### src/rtl/riu_fetch_stage.sv
// riu_fetch_stage: RV32 instruction fetch stage ahead of the RIU control unit.
// Holds the PC and fetches words from imem over a req/ack handshake.
// It latches each word into the IR and exposes the decoded RV32 fields.
// Ports:
//   clk, rst (async, active-high)
//   imem_req/imem_addr/imem_ack/imem_rdata : instruction memory handshake
//   stall                                  : downstream back-pressure
//   instr_valid, pc_out                    : IR status and its PC
//   opcode, rd, funct3, rs1, rs2, funct7, imm12, imm20 : slices of the IR
// Option: `define RIU_REDIRECT_EN adds redirect_valid/redirect_pc, which reload the PC.
module riu_fetch_stage #(
   parameter logic [31:0] RESET_PC = 32'h0000_0000,
   parameter int          IMEM_AW  = 12
) (
   input  logic               clk,
   input  logic               rst,
   output logic               imem_req,
   output logic [IMEM_AW-1:0] imem_addr,
   input  logic               imem_ack,
   input  logic [31:0]        imem_rdata,
   input  logic               stall,
   output logic               instr_valid,
   output logic [31:0]        pc_out,
   output logic [6:0]         opcode,
   output logic [4:0]         rd,
   output logic [2:0]         funct3,
   output logic [4:0]         rs1,
   output logic [4:0]         rs2,
   output logic [6:0]         funct7,
   output logic [11:0]        imm12,
   output logic [19:0]        imm20
`ifdef RIU_REDIRECT_EN
   ,
   input  logic               redirect_valid,
   input  logic [31:0]        redirect_pc
`endif
);

   typedef enum logic [1:0] {BOOT, REQ, WAIT, HOLD} state_t;

   localparam logic [31:0] NOP = 32'h0000_0013;

   state_t      state_q, state_d;
   logic [31:0] pc_q;
   logic [31:0] ir_q;
   logic [31:0] pc_out_q;
   logic        valid_q;
   logic        discard_q;

   logic busy;
   logic take;
   logic redir;
   logic capture;

   assign busy = (state_q == REQ) || (state_q == WAIT);
   assign take = busy && imem_ack;

`ifdef RIU_REDIRECT_EN
   assign redir = redirect_valid && (state_q != BOOT);
`else
   assign redir = 1'b0;
`endif

   // A response that belongs to a redirected-away request never loads the IR.
   assign capture = take && !discard_q && !redir;

   always_comb begin
      state_d = state_q;
      unique case (state_q)
         BOOT: state_d = REQ;
         REQ, WAIT: begin
            if (take && !discard_q)
               // Back-pressure only counts once the IR holds something.
               state_d = (stall && valid_q) ? HOLD : REQ;
            else
               state_d = WAIT;
         end
         HOLD: state_d = stall ? HOLD : REQ;
         default: state_d = BOOT;
      endcase
      if (redir)
         state_d = REQ;
   end

   always_ff @(posedge clk or posedge rst) begin
      if (rst) begin
         state_q   <= BOOT;
         pc_q      <= {RESET_PC[31:2], 2'b00};
         ir_q      <= NOP;
         pc_out_q  <= 32'h0;
         valid_q   <= 1'b0;
         discard_q <= 1'b0;
      end else begin
         state_q <= state_d;
`ifdef RIU_REDIRECT_EN
         if (redir) begin
            pc_q    <= {redirect_pc[31:2], 2'b00};
            valid_q <= 1'b0;
         end else
`endif
         if (capture) begin
            ir_q     <= imem_rdata;
            pc_out_q <= pc_q;
            pc_q     <= pc_q + 32'd4;
            valid_q  <= 1'b1;
         end
         // Remember a request left in flight by a redirect, so its ack is dropped.
         if (redir)
            discard_q <= busy && !imem_ack;
         else if (take)
            discard_q <= 1'b0;
      end
   end

   assign imem_req    = busy;
   assign imem_addr   = pc_q[IMEM_AW+1:2];
   assign instr_valid = valid_q;
   assign pc_out      = pc_out_q;
   assign opcode      = ir_q[6:0];
   assign rd          = ir_q[11:7];
   assign funct3      = ir_q[14:12];
   assign rs1         = ir_q[19:15];
   assign rs2         = ir_q[24:20];
   assign funct7      = ir_q[31:25];
   assign imm12       = ir_q[31:20];
   assign imm20       = ir_q[31:12];

endmodule

### config.mk
export PLATFORM = asap7
export DESIGN_NAME = riu_fetch_stage
export DESIGN_NICKNAME = d
export VERILOG_FILES = /design/src/rtl/riu_fetch_stage.sv
export SDC_FILE = /design/constraint.sdc
export NUM_CORES = 1
export LEC_CHECK = 0
export ABC_AREA = 1
export BUFFER_PORTS_ARGS = -buffer_cell BUFx2_ASAP7_75t_R
export CORE_MARGIN = 2
export CORE_UTILIZATION = 55
export CORNER = BC
export CTS_BUF_LIST = BUFx2_ASAP7_75t_R
export DETAILED_ROUTE_END_ITERATION = 16
export PLACE_DENSITY = 0.83
export SETUP_SLACK_MARGIN = 2.0
export SLEW_MARGIN = 20
export SYNTH_ARGS = -nofsm -noshare
export SYNTH_HDL_FRONTEND = slang
export SYNTH_SLANG_ARGS = --single-unit
### constraint.sdc
# times in ps, capacitances in fF
create_clock -name clk -period 825 [get_ports clk]
set_clock_uncertainty 20 [all_clocks]
set_input_delay 165 -clock clk [delete_from_list [all_inputs] [get_ports clk]]
set_output_delay 165 -clock clk [all_outputs]
set_load 2 [all_outputs]
# Word-level counts from Yosys, hierarchy flattened

Index checks and enable logic that the tools add are counted.

Reductions and logical operators: 5
Equality and inequality tests: 3
Mux-type cells: 4
Add/subtract/negate cells: 1

Operator list:

| kind                                                             | count |
|---|---|
| 32-bit by 3-bit adder with 32-bit output (second input constant) | 1 |
| 2-bit 2-to-1 mux                                                 | 3 |
| 2-bit one-hot mux with 3 select lines                            | 1 |
| 2-bit == test (second input constant)                            | 2 |
| 2-bit by 1-bit == test with 1-bit output (second input constant) | 1 |
| 1-bit logical AND                                                | 2 |
| 2-bit zero test                                                  | 1 |
| 2-bit OR reduction                                               | 1 |
| 1-bit logical OR                                                 | 1 |

Output and inout port bits: 110
Register bits: 99
Logic and storage cells: 18
Input bits: 36

# Depth between registers and ports, before layout

Gate-level depths: netlist (run 1).

Depth after elaboration: 5
Depth in mapped cells: 8
Mapped depth without buffers: 7

# Worst setup path after synthesis (run 1)

Ideal clock, no wire load.

Path kind: input to register
Start point: input imem_ack
End point: register pc_q[26]
Path buffers: 0
Setup slack: 520.5 ps
Stages on the path: 5
Arrival time: 269.9 ps
Data required time: 790.3 ps
Setup time: 14.7 ps
Cell sequence: INVx1 > NOR2x2 > NAND3x1 > NOR2x1 > XOR2x2

Longest elaborated chain between the ends: 1

RTL lines:

| item                   | line | RTL |
|---|---|---|
| start: declaration     | 19   | `input logic imem_ack,` |
| 1-bit logical AND      | 56   | `assign take = busy && imem_ack;` |
| end signal: assignment | 88   | `pc_q <= {RESET_PC[31:2], 2'b00};` |
| end signal: assignment | 104  | `pc_q <= pc_q + 32'd4;` |
| end: declaration       | 44   | `logic [31:0] pc_q;` |

No other way between the ends.
A chain may end at the register's enable or synchronous reset.

# Worst setup path in the final report (run 1)

Start point: register state_q[0]
End point: output imem_req

Longest elaborated chain between the ends: 2
Elaborated cells on any way between the ends: 3
Those cells by class: eq/ne (2); reduce/logical (1)

RTL lines:

| item                                                                      | line | RTL |
|---|---|---|
| start: declaration                                                        | 43   | `state_t state_q, state_d;` |
| start signal: assignment                                                  | 94   | `state_q <= state_d;` |
| 2-bit by 1-bit == test with 1-bit output or 2-bit == test (tied branches) | 55   | `assign busy = (state_q == REQ) \|\| (state_q == WAIT);` |
| 1-bit logical OR *                                                        | 55   |  |
| end: declaration                                                          | 17   | `output logic imem_req,` |

Every way passes the cells marked *; elsewhere a longest branch is shown, timed or not.

==> flow_summary.yaml, run 1 <==
worst_setup_path:
  origin_of_the_critical_flop_to_flop_path: "state_q[1]"
  worst-endpoint-required_ps: 640
  crit_path_max_incr_delay_ps: 57
  timing.critical_path.from_type: "register"
  criticalPathCategory: "reg2out"
  timing.critical_path.cells: "XOR2x2, BUFx2"
  worstReg2RegEnd: "pc_q[23]"
  cp.arrival_ps: 162
  worstPathBufferInverterCount: 1
  reg2regPathDepth: 5
  critical_path.endpoint_type: "output port"
  path_max_fanout: 3
  timing.critical_path.max_delay_family: "flip-flops"
  regToRegSetupSlack_ps: 524
  cell_with_the_biggest_individual_delay_on_the_critical_path: "DFFASRHQNx1"
clocking:
  cts_resized: 0
  number_of_setup_buffers_added_after_cts: 0
  clk_transition_reported_paths_ps: 31
  htree_levels: 3
  clkLatencyLatePin_ps: 50
  ctsLongestPathBuffers: 2
  cts_made_buffers: 9
  count_of_clock_tree_sinks: 95
  clock-root-buffer: "BUFx2"
  cts_tree: "done"
  cts_hold_buf: 0
route:
  pre_repair_dr_iteration_count: 4
  drt.antenna.violating_nets: 0
  detail_route.wl_per_cell_um: 1.79
  m2_routed_wirelength_after_detailed_routing_um: 547
  route.detailed.drc: 0
  totalWireLength_um: 1460
  dr_wl_m4_um: 161
  detailedRoute.firstIterationViolations: 76
  number_of_vias_after_detailed_routing: 4665
  dr_wl_m3_um: 694
  vias_per_cell: 5.71
global_routing:
  grt.overflow.total: 0
  number_of_global_route_vias_before_repair: 4524
  wire_length_of_the_first_global_routing_pass_um: 2330
  maximum_number_of_pins_on_one_net_before_global_route_repair: 73
  grt_util_all_layers_pct: 7.35
power_and_ir_drop:
  irDropWorstVdd_mv: 2.12
  p_leak_nw: 39.5
  power_after_layout_uw: 733
  power_density_nw_per_um2: 8440
logic_synthesis:
  avgSynthCellArea_um2: 0.137
  synthFlopType: "DFFASRHQNx1"
  synthCells: 539
  most_frequent_cells_after_synthesis: "117 x NOR2x1, 101 x INVx1, 95 x DFFASRHQNx1, 64 x AO21x1, 49 x BUFx2"
  synth-seq-area-share_pct: 48.6
  synth_most_common_cell: "NOR2x1"
  fraction_of_registers_with_async_set_reset_pct: 100
  synth.distinct_cells: 25
  postSynthRegisterBits: 95
  post_synth_instance_area_um2: 74.1
  ys_warn_count: 1
  synth_top_area_share_pct: 48.6
  synth_top_cell_by_area: "DFFASRHQNx1"
  synthTopCellsByArea: "DFFASRHQNx1 49%, NOR2x1 14%, AO21x1 7.6%"
min_path:
  hp-start: "instr_valid"
  hold_path.class: "reg2reg"
  hold_path_end: "instr_valid"
  hold-path-cell-count: 1
sta:
  report.final.hold_viol_count: 0
  slew_headroom_pct: 31.6
  final.min_clock_period_ps: 347
  timing.final.crit_share_pct: 42.0
  setup_violations: 0
  drv_slew: 0
  max_freq_mhz: 2880
  setup-tns-final_ps: 0
  grt_setup_unrepaired: "false"
  tightest_slew_ps: 219
place:
  io_buffer_count: 143
  gpl.final_weighted_congestion: 0.588
  detailed_placement_hpwl_um: 1170
cells_and_area:
  layout-drive-gt1-share_pct: 26.7
  antenna_cells: 0
  syn_to_final_growth_pct: 17.3
  number_of_nets_in_the_finished_design: 764
outcome:
  status: "finished clean"
floorplan:
  die_w_um: 15.6
  design.core.area_um2: 130
  initial_utilization_pct: 56.8
  rows: 42
  die_y_extent_um: 15.6
  design.die.area_um2: 244
  boundaryPins: 146
job:
  max_cap_viols: 0
-- worst reg2reg max path, stage delays in order (launching register included) --
cell and delay, ps:
DFFASRHQNx1 56, XOR2x2 32, NAND2x2 88, NOR3x1 50
NAND2x1 16, XOR2x2 26
-- per-layer routing --
| metal | part of all wire (%) | global-route usage [%] | vias up |
|---|---|---|---|
| M7 | 0 | 0 | - |
| M5 | 4.0 | 2.54 | 0 |
| M2 | 37 | 15.6 | 2497 |
| M6 | 0 | 0 | 0 |
| M3 | 47 | 14.5 | 285 |
| M1 | - | - | 1810 |
| M4 | 11 | 3.37 | 73 |
-- sequential cells by signal (all words and copies together) (netlist names) --
signal       flops
ir_q            32
pc_q            30
pc_out          30
state_q          2
instr_valid      1
-- metrics by stage --
step                cell area (um^2)  hold slack, ps  setup WS (ps)  util (%)  instances
finish                          86.9            22.7            478      66.7        817
global route                    86.9            24.6            469      66.7        817
CTS                             86.9            23.1            476      66.7        817
detailed placement              85.8            23.1            425      65.8        801
global placement                85.8            22.2            431      65.8        801
floorplan                       78.3            20.1            389         -        634
-- layout by cell type (no fill, tap or decap), types with 3 or more instances in the layout --
cell	netlist	layout
AOI21x1	4	4
DFFASRHQNx1	95	95
NOR3x1	4	4
XOR2x2	15	15
TIEHIx1	1	95
NAND3x1	8	8
BUFx2	49	155
NOR2x1	117	117
XNOR2x2	4	4
AO21x1	64	64
INVx1	101	100
NOR2x2	5	5
AND2x2	4	4
XNOR2x1	5	5
INVx2	2	5
NAND2x1	39	39
OAI21x1	3	3
-- how the worst max path moves through the flow --
stage,to,cells after the start,startpoint,slack [ps]
6_report,imem_req,2,state_q[0],478
5_1_grt,imem_req,2,state_q[0],469
4_1_cts,imem_req,2,state_q[0],476
3_5_place_dp,pc_q[11],7,imem_ack,425
3_3_place_gp,pc_q[11],7,imem_ack,431
2_1_floorplan,ir_q[0],1,rst,389
-- power breakdown --
part | switching (mW) | internal [mW]
sequential | 0.0459 | 0.239
combinational | 0.203 | 0.168
clock | 0.0556 | 0.0216
-- final cells by class --
cell class	instances	area (um^2)
Fill cell	682	43.5
Timing Repair Buffer	145	10.6
Tap cell	84	2.45
Clock buffer	12	0.875
Sequential cell	95	36.0
Inverter	103	4.55
Tie cell	97	4.24
Multi-Input combinational cell	277	27.9
Clock inverter	4	0.277
-- kinds of logic (layout without fill, tap and decap cells) --
group / Yosys count / after routing / share of synthesized area (%)
simple gates: 181 / 181 / 23.6
flops: 95 / 95 / 48.6
buf+inv: 165 / 264 / 13.6
other cells: 2 / 97 / 0.118
compound gates: 71 / 71 / 8.66
xor+xnor: 24 / 24 / 5.29
fa+ha+maj: 1 / 1 / 0.177
(Power assumes the default switching activity.)
==> run 2: changes to the inputs <==
--- a/config.mk
+++ b/config.mk
@@ -5,14 +5,14 @@
 export SDC_FILE = /design/constraint.sdc
 export NUM_CORES = 1
 export LEC_CHECK = 0
-export ABC_AREA = 1
+export ABC_AREA = 0
 export BUFFER_PORTS_ARGS = -buffer_cell BUFx2_ASAP7_75t_R
 export CORE_MARGIN = 2
-export CORE_UTILIZATION = 55
+export CORE_UTILIZATION = 49
 export CORNER = BC
 export CTS_BUF_LIST = BUFx2_ASAP7_75t_R
 export DETAILED_ROUTE_END_ITERATION = 16
-export PLACE_DENSITY = 0.83
+export PLACE_DENSITY = 0.79
 export SETUP_SLACK_MARGIN = 2.0
 export SLEW_MARGIN = 20
 export SYNTH_ARGS = -nofsm -noshare
==> constraint.sdc (replaced) <==
# times in ps, capacitances in fF
create_clock -name clk -period 307 [get_ports clk]
set_clock_uncertainty 20 [all_clocks]
set_input_delay 61.4 -clock clk [delete_from_list [all_inputs] [get_ports clk]]
set_output_delay 61.4 -clock clk [all_outputs]
set_load 2 [all_outputs]
==> flow_summary.yaml, run 2 <==
logic_synthesis:
  ys_warn_count: 1
  synth_top_area_share_pct: 54.8
  most_frequent_cells_after_synthesis: "95 x DFFASRHQNx1, 79 x INVx1, 64 x BUFx2, 63 x OA21x2, 55 x OR3x1"
  fraction_of_registers_with_async_set_reset_pct: 100
  synth.distinct_cells: 19
  synthFlopType: "DFFASRHQNx1"
  synthCells: 446
  post_synth_instance_area_um2: 65.7
  synth-seq-area-share_pct: 54.8
  synth_top_cell_by_area: "DFFASRHQNx1"
  synth_most_common_cell: "DFFASRHQNx1"
  avgSynthCellArea_um2: 0.147
  postSynthRegisterBits: 95
  synthTopCellsByArea: "DFFASRHQNx1 55%, OA21x2 9.8%, OR3x1 7.3%"
power_and_ir_drop:
  power.share.clock_pct: 9.1
  p_leak_nw: 38.1
  power.sequential.fraction_pct: 36.4
  net-switching-power_uw: 884
  power_after_layout_mw: 2.28
  power_density_nw_per_um2: 28500
  power.switching_fraction_pct: 38.8
  power.share.combinational_pct: 54.6
  irDropWorstVdd_mv: 10.5
  intPower_mw: 1.40
route:
  drt.antenna.violating_nets: 0
  route.detailed.drc: 0
  dr_wl_m4_um: 133
  totalWireLength_um: 1430
  pre_repair_dr_iteration_count: 2
  dr_wl_m3_um: 693
  detail_route.wl_per_cell_um: 1.97
  number_of_vias_after_detailed_routing: 4540
  m2_routed_wirelength_after_detailed_routing_um: 484
  detailedRoute.firstIterationViolations: 188
  vias_per_cell: 6.25
cells_and_area:
  max_flop_register: "ir_q"
  antenna_cells: 0
  most_common_cell_after_layout_fill_and_taps_aside: "BUFx2"
  layout-drive-gt1-share_pct: 41.4
  largest_register_ff_count: 32
  number_of_nets_in_the_finished_design: 674
  syn_to_final_growth_pct: 21.6
  mostFrequentLayoutCells: "154 x BUFx2, 95 x DFFASRHQNx1, 95 x TIEHIx1"
clocking:
  htree_levels: 3
  cts_resized: 0
  number_of_setup_buffers_added_after_cts: 0
  clk_transition_reported_paths_ps: 32
  ctsLongestPathBuffers: 2
  cts_made_buffers: 9
  count_of_clock_tree_sinks: 95
  clkLatencyLatePin_ps: 50
  cts_tree: "done"
  cts_hold_buf: 0
  clock-root-buffer: "BUFx2"
place:
  gpl.final_weighted_congestion: 0.538
  io_buffer_count: 143
  detailed_placement_hpwl_um: 1080
outcome:
  status: "finished clean"
floorplan:
  die_y_extent_um: 15.6
  die_w_um: 15.6
  rows: 42
  boundaryPins: 146
  design.die.area_um2: 243
  design.core.area_um2: 130
  initial_utilization_pct: 50.4
sta:
  timing.final.crit_share_pct: 92.4
  report.final.hold_viol_count: 0
  grt_setup_unrepaired: "false"
  slew_headroom_pct: 52.2
  setup_violations: 0
  setup-tns-final_ps: 0
  final.min_clock_period_ps: 284
  tightest_slew_ps: 153
  drv_slew: 0
  max_freq_mhz: 3530
worst_setup_path:
  critical_path.endpoint_type: "output port"
  worstReg2RegEnd: "pc_q[27]"
  worst-endpoint-required_ps: 226
  criticalPathCategory: "reg2out"
  cell_with_the_biggest_individual_delay_on_the_critical_path: "DFFASRHQNx1"
  crit_path_max_incr_delay_ps: 54
  timing.critical_path.from_type: "register"
  reg2regPathDepth: 6
  regToRegSetupSlack_ps: 35
  cp.arrival_ps: 202
  path_max_fanout: 16
  origin_of_the_critical_flop_to_flop_path: "state_q[1]"
  timing.critical_path.cells: "XNOR2x2, BUFx3, INVx1, BUFx2"
job:
  max_cap_viols: 0
global_routing:
  grt.overflow.total: 0
  maximum_number_of_pins_on_one_net_before_global_route_repair: 96
  number_of_global_route_vias_before_repair: 4155
  wire_length_of_the_first_global_routing_pass_um: 2210
  grt_util_all_layers_pct: 7.05
min_path:
  hold-path-cell-count: 2
  hold_path.class: "in2reg"
  hold_path_end: "instr_valid"
  hp-start: "imem_ack"
-- run 2: changes by cell type after synthesis, moves of 8 or more --
cell and delta:
OA21x2 +63, INVx1 -22, AO21x1 -62, NOR2x1 -111, NAND2x1 -18, XNOR2x2 +11
OR4x1 +15, BUFx2 +15, NAND3x1 -8, OR3x1 +55
-- run 2: cell families after synthesis --
| kind of cell | after synthesis | share of synthesized area (%) |
|---|---|---|
| buf+inv | 144 | 12.5 |
| simple gates | 108 | 14.9 |
| flops | 95 | 54.8 |
| compound gates | 68 | 10.6 |
| xor+xnor | 29 | 7.08 |
| other cells | 2 | 0.133 |
-- run 2: routing by layer --
layer / vias to the layer above / global-route usage, % / share of wire, %
M1: 1650 / - / -
M2: 2471 / 14.4 / 34
M3: 314 / 14.2 / 49
M4: 105 / 2.25 / 9.3
M5: 0 / 3.77 / 8.1
M6: 0 / 0 / 0
M7: - / 0 / 0
-- run 2: worst max path at each step --
stage	from	to	slack [ps]
floorplan	pc_q[2]	pc_q[19]	49
global placement	imem_ack	pc_q[19]	43
detailed placement	state_q[1]	pc_q[27]	40
CTS	state_q[1]	imem_req	21
global route	state_q[0]	imem_req	13
finish	state_q[1]	imem_req	23
-- run 2: power groups by stage --
| stage | combinational [mW] | clock, mW | sequential [mW] |
|---|---|---|---|
| global placement | 1.24 | 0 | 0.842 |
| global route | 1.31 | 0.222 | 0.838 |
| finish | 1.24 | 0.207 | 0.830 |
| detailed placement | 1.25 | 0 | 0.846 |
| floorplan | 0.978 | 0 | 0.836 |
| CTS | 1.26 | 0.210 | 0.830 |
-- run 2: cell type report --
class	instances	area [um^2]
Clock buffer	11	0.802
Clock inverter	4	0.292
Fill cell	670	50.5
Inverter	79	3.47
Multi-Input combinational cell	205	21.4
Sequential cell	95	36.0
Tap cell	84	2.45
Tie cell	97	4.24
Timing Repair Buffer	151	11.2
-- run 2: stage by stage --
stage                     instances  setup slack, ps  util (%)  instance area [um^2]  hold WS (ps)
after floorplan                 541             49.4         -                  69.9          28.3
after global placement          711             43.2      60.4                  78.8          28.8
after detailed placement        711             40.1      60.4                  78.8          28.6
after CTS                       726             21.0      61.3                  79.9          4.87
after global routing            726             13.0      61.3                  79.9          2.78
final                           726             23.4      61.3                  79.9          6.55
-- run 2: worst max-delay path: cells and delay by family, from the launching register on --
kind / cells / cell delay, ps
XOR/XNOR: 1 / 32
buffers and inverters: 3 / 66
flip-flops: 1 / 54
==> run 3: changes to the inputs <==
--- a/config.mk
+++ b/config.mk
@@ -8,11 +8,11 @@
 export ABC_AREA = 0
 export BUFFER_PORTS_ARGS = -buffer_cell BUFx2_ASAP7_75t_R
 export CORE_MARGIN = 2
-export CORE_UTILIZATION = 49
+export CORE_UTILIZATION = 55
 export CORNER = BC
 export CTS_BUF_LIST = BUFx2_ASAP7_75t_R
 export DETAILED_ROUTE_END_ITERATION = 16
-export PLACE_DENSITY = 0.79
+export PLACE_DENSITY = 0.84
 export SETUP_SLACK_MARGIN = 2.0
 export SLEW_MARGIN = 20
 export SYNTH_ARGS = -nofsm -noshare
==> constraint.sdc (replaced) <==
# times in ps, capacitances in fF
create_clock -name clk -period 300 [get_ports clk]
set_clock_uncertainty 20 [all_clocks]
set_input_delay 60 -clock clk [delete_from_list [all_inputs] [get_ports clk]]
set_output_delay 60 -clock clk [all_outputs]
set_load 2 [all_outputs]
==> flow_summary.yaml, run 3 (same netlist as run 2, synthesis figures left out) <==
place:
  gpl.final_weighted_congestion: 0.554
  dp.cells: 708
  postPlaceCellArea_um2: 79.0
  io_buffer_count: 143
  detailed_placement_hpwl_um: 1130
sta:
  final.min_clock_period_ps: 268
  max_freq_mhz: 3730
  timing.final.crit_share_pct: 89.4
  report.final.hold_viol_count: 0
  tightest_slew_ps: 136
  setup_violations: 0
  drv_slew: 0
  setup-tns-final_ps: 0
  grt_setup_unrepaired: "false"
  slew_headroom_pct: 57.4
clocking:
  number_of_setup_buffers_added_after_cts: 0
  count_of_clock_tree_sinks: 95
  cts_hold_buf: 0
  cts_tree: "done"
  clkLatencyLatePin_ps: 50
  clock-root-buffer: "BUFx2"
  cts_resized: 0
  ctsLongestPathBuffers: 2
  htree_levels: 3
  clk_transition_reported_paths_ps: 33
  cts_made_buffers: 9
cells_and_area:
  mostFrequentLayoutCells: "153 x BUFx2, 95 x DFFASRHQNx1, 95 x TIEHIx1"
  largest_register_ff_count: 32
  max_flop_register: "ir_q"
  layout-drive-gt1-share_pct: 41.8
  final_cell_count_no_fill: 724
  antenna_cells: 0
  final_cell_area_um2: 80.1
  syn_to_final_growth_pct: 21.8
  most_common_cell_after_layout_fill_and_taps_aside: "BUFx2"
  number_of_nets_in_the_finished_design: 677
worst_setup_path:
  timing.critical_path.max_delay_family: "simple AND/OR/NAND/NOR gates"
  path_common_cell: "OR5x1"
  critical_path.endpoint_type: "register"
  cp.arrival_ps: 285
  worst-endpoint-required_ps: 317
  timing.critical_path.from_type: "register"
  crit_path_max_incr_delay_ps: 54
  criticalPathCategory: "reg2reg"
  worstPathBufferInverterCount: 0
  timing.critical_path.cells: "XNOR2x2, OR4x1, OR5x1, OR5x1, XOR2x2"
  cell_with_the_biggest_individual_delay_on_the_critical_path: "DFFASRHQNx1"
  path_max_fanout: 7
power_and_ir_drop:
  irDropWorstVdd_mv: 15.9
  power_density_nw_per_um2: 29200
  p_leak_nw: 38.2
  power_after_layout_mw: 2.34
route:
  detail_route.wl_per_cell_um: 1.98
  dr_wl_m4_um: 157
  route.detailed.drc: 0
  topRoutingLayerUsed: "M5"
  number_of_vias_after_detailed_routing: 4632
  detailedRoute.firstIterationViolations: 124
  m2_routed_wirelength_after_detailed_routing_um: 488
  pre_repair_dr_iteration_count: 4
  totalWireLength_um: 1440
  vias_per_cell: 6.40
  dr_wl_m3_um: 695
  drt.antenna.violating_nets: 0
global_routing:
  wire_length_of_the_first_global_routing_pass_um: 2240
  grt.overflow.total: 0
  grt_util_all_layers_pct: 7.70
  number_of_global_route_vias_before_repair: 4199
  maximum_number_of_pins_on_one_net_before_global_route_repair: 48
floorplan:
  design.die.area_um2: 223
  boundaryPins: 146
  initial_utilization_pct: 57.5
  die_w_um: 14.9
  design.core.area_um2: 114
  die_y_extent_um: 14.9
  rows: 39
job:
  max_cap_viols: 0
outcome:
  status: "finished clean"
min_path:
  hold_path.class: "in2reg"
-- run 3: cell count changes in the layout (fill, tap and decap cells not counted), sizes merged --
cell,previous run,this run
BUF,162,164
INV,83,85
-- run 3: final timing paths --
path / endpoint / slack [ps] / start / depth (start not counted)
max: pc_q[19] / 32 / state_q[0] / 5
min: instr_valid / 8 / imem_ack / 2
max reg2reg: pc_q[19] / 32 / state_q[0] / 5
min reg2reg: ir_q[5] / 30 / ir_q[5] / 2
max in group asynchronous: pc_out[15] / 173 / rst / 3
min in group asynchronous: ir_q[3] / 14 / rst / 2
-- run 3: report_power, final --
group	internal [mW]	leakage [nW]	switching (mW)	total [mW]
combinational	0.618	26.0	0.666	1.28
sequential	0.759	11.6	0.0888	0.848
clock	0.0514	0.631	0.153	0.205
total	1.43	38.2	0.908	2.34
-- run 3: area by class of cell --
class,count,area [um^2]
Clock buffer,10,0.729
Clock inverter,6,0.350
Fill cell,596,34.2
Inverter,79,3.47
Multi-Input combinational cell,205,21.4
Sequential cell,95,36.0
Tap cell,78,2.27
Tie cell,97,4.24
Timing Repair Buffer,154,11.6
-- run 3: worst register-to-register path, stage by stage (launching register included) --
cell and delay, ps:
DFFASRHQNx1 54, XNOR2x2 36, OR4x1 32, OR5x1 50, OR5x1 39, XOR2x2 25
-- run 3: through the flow --
stage	worst slack [ps]	utilization [%]	hold slack (ps)
after CTS	33.3	70.0	5.31
after detailed placement	36.4	69.1	28.8
after floorplan	42.4	-	28.3
after global placement	37.6	69.1	28.8
after global routing	25.7	70.0	2.12
final	31.9	70.0	7.51
-- run 3: routing by layer --
layer  vias up  global-route usage [%]
M2        2502                    16.2
M7           -                       0
M4          98                    2.73
M5           0                    3.39
M1        1657                       -
M3         375                    15.4
M6           0                       0
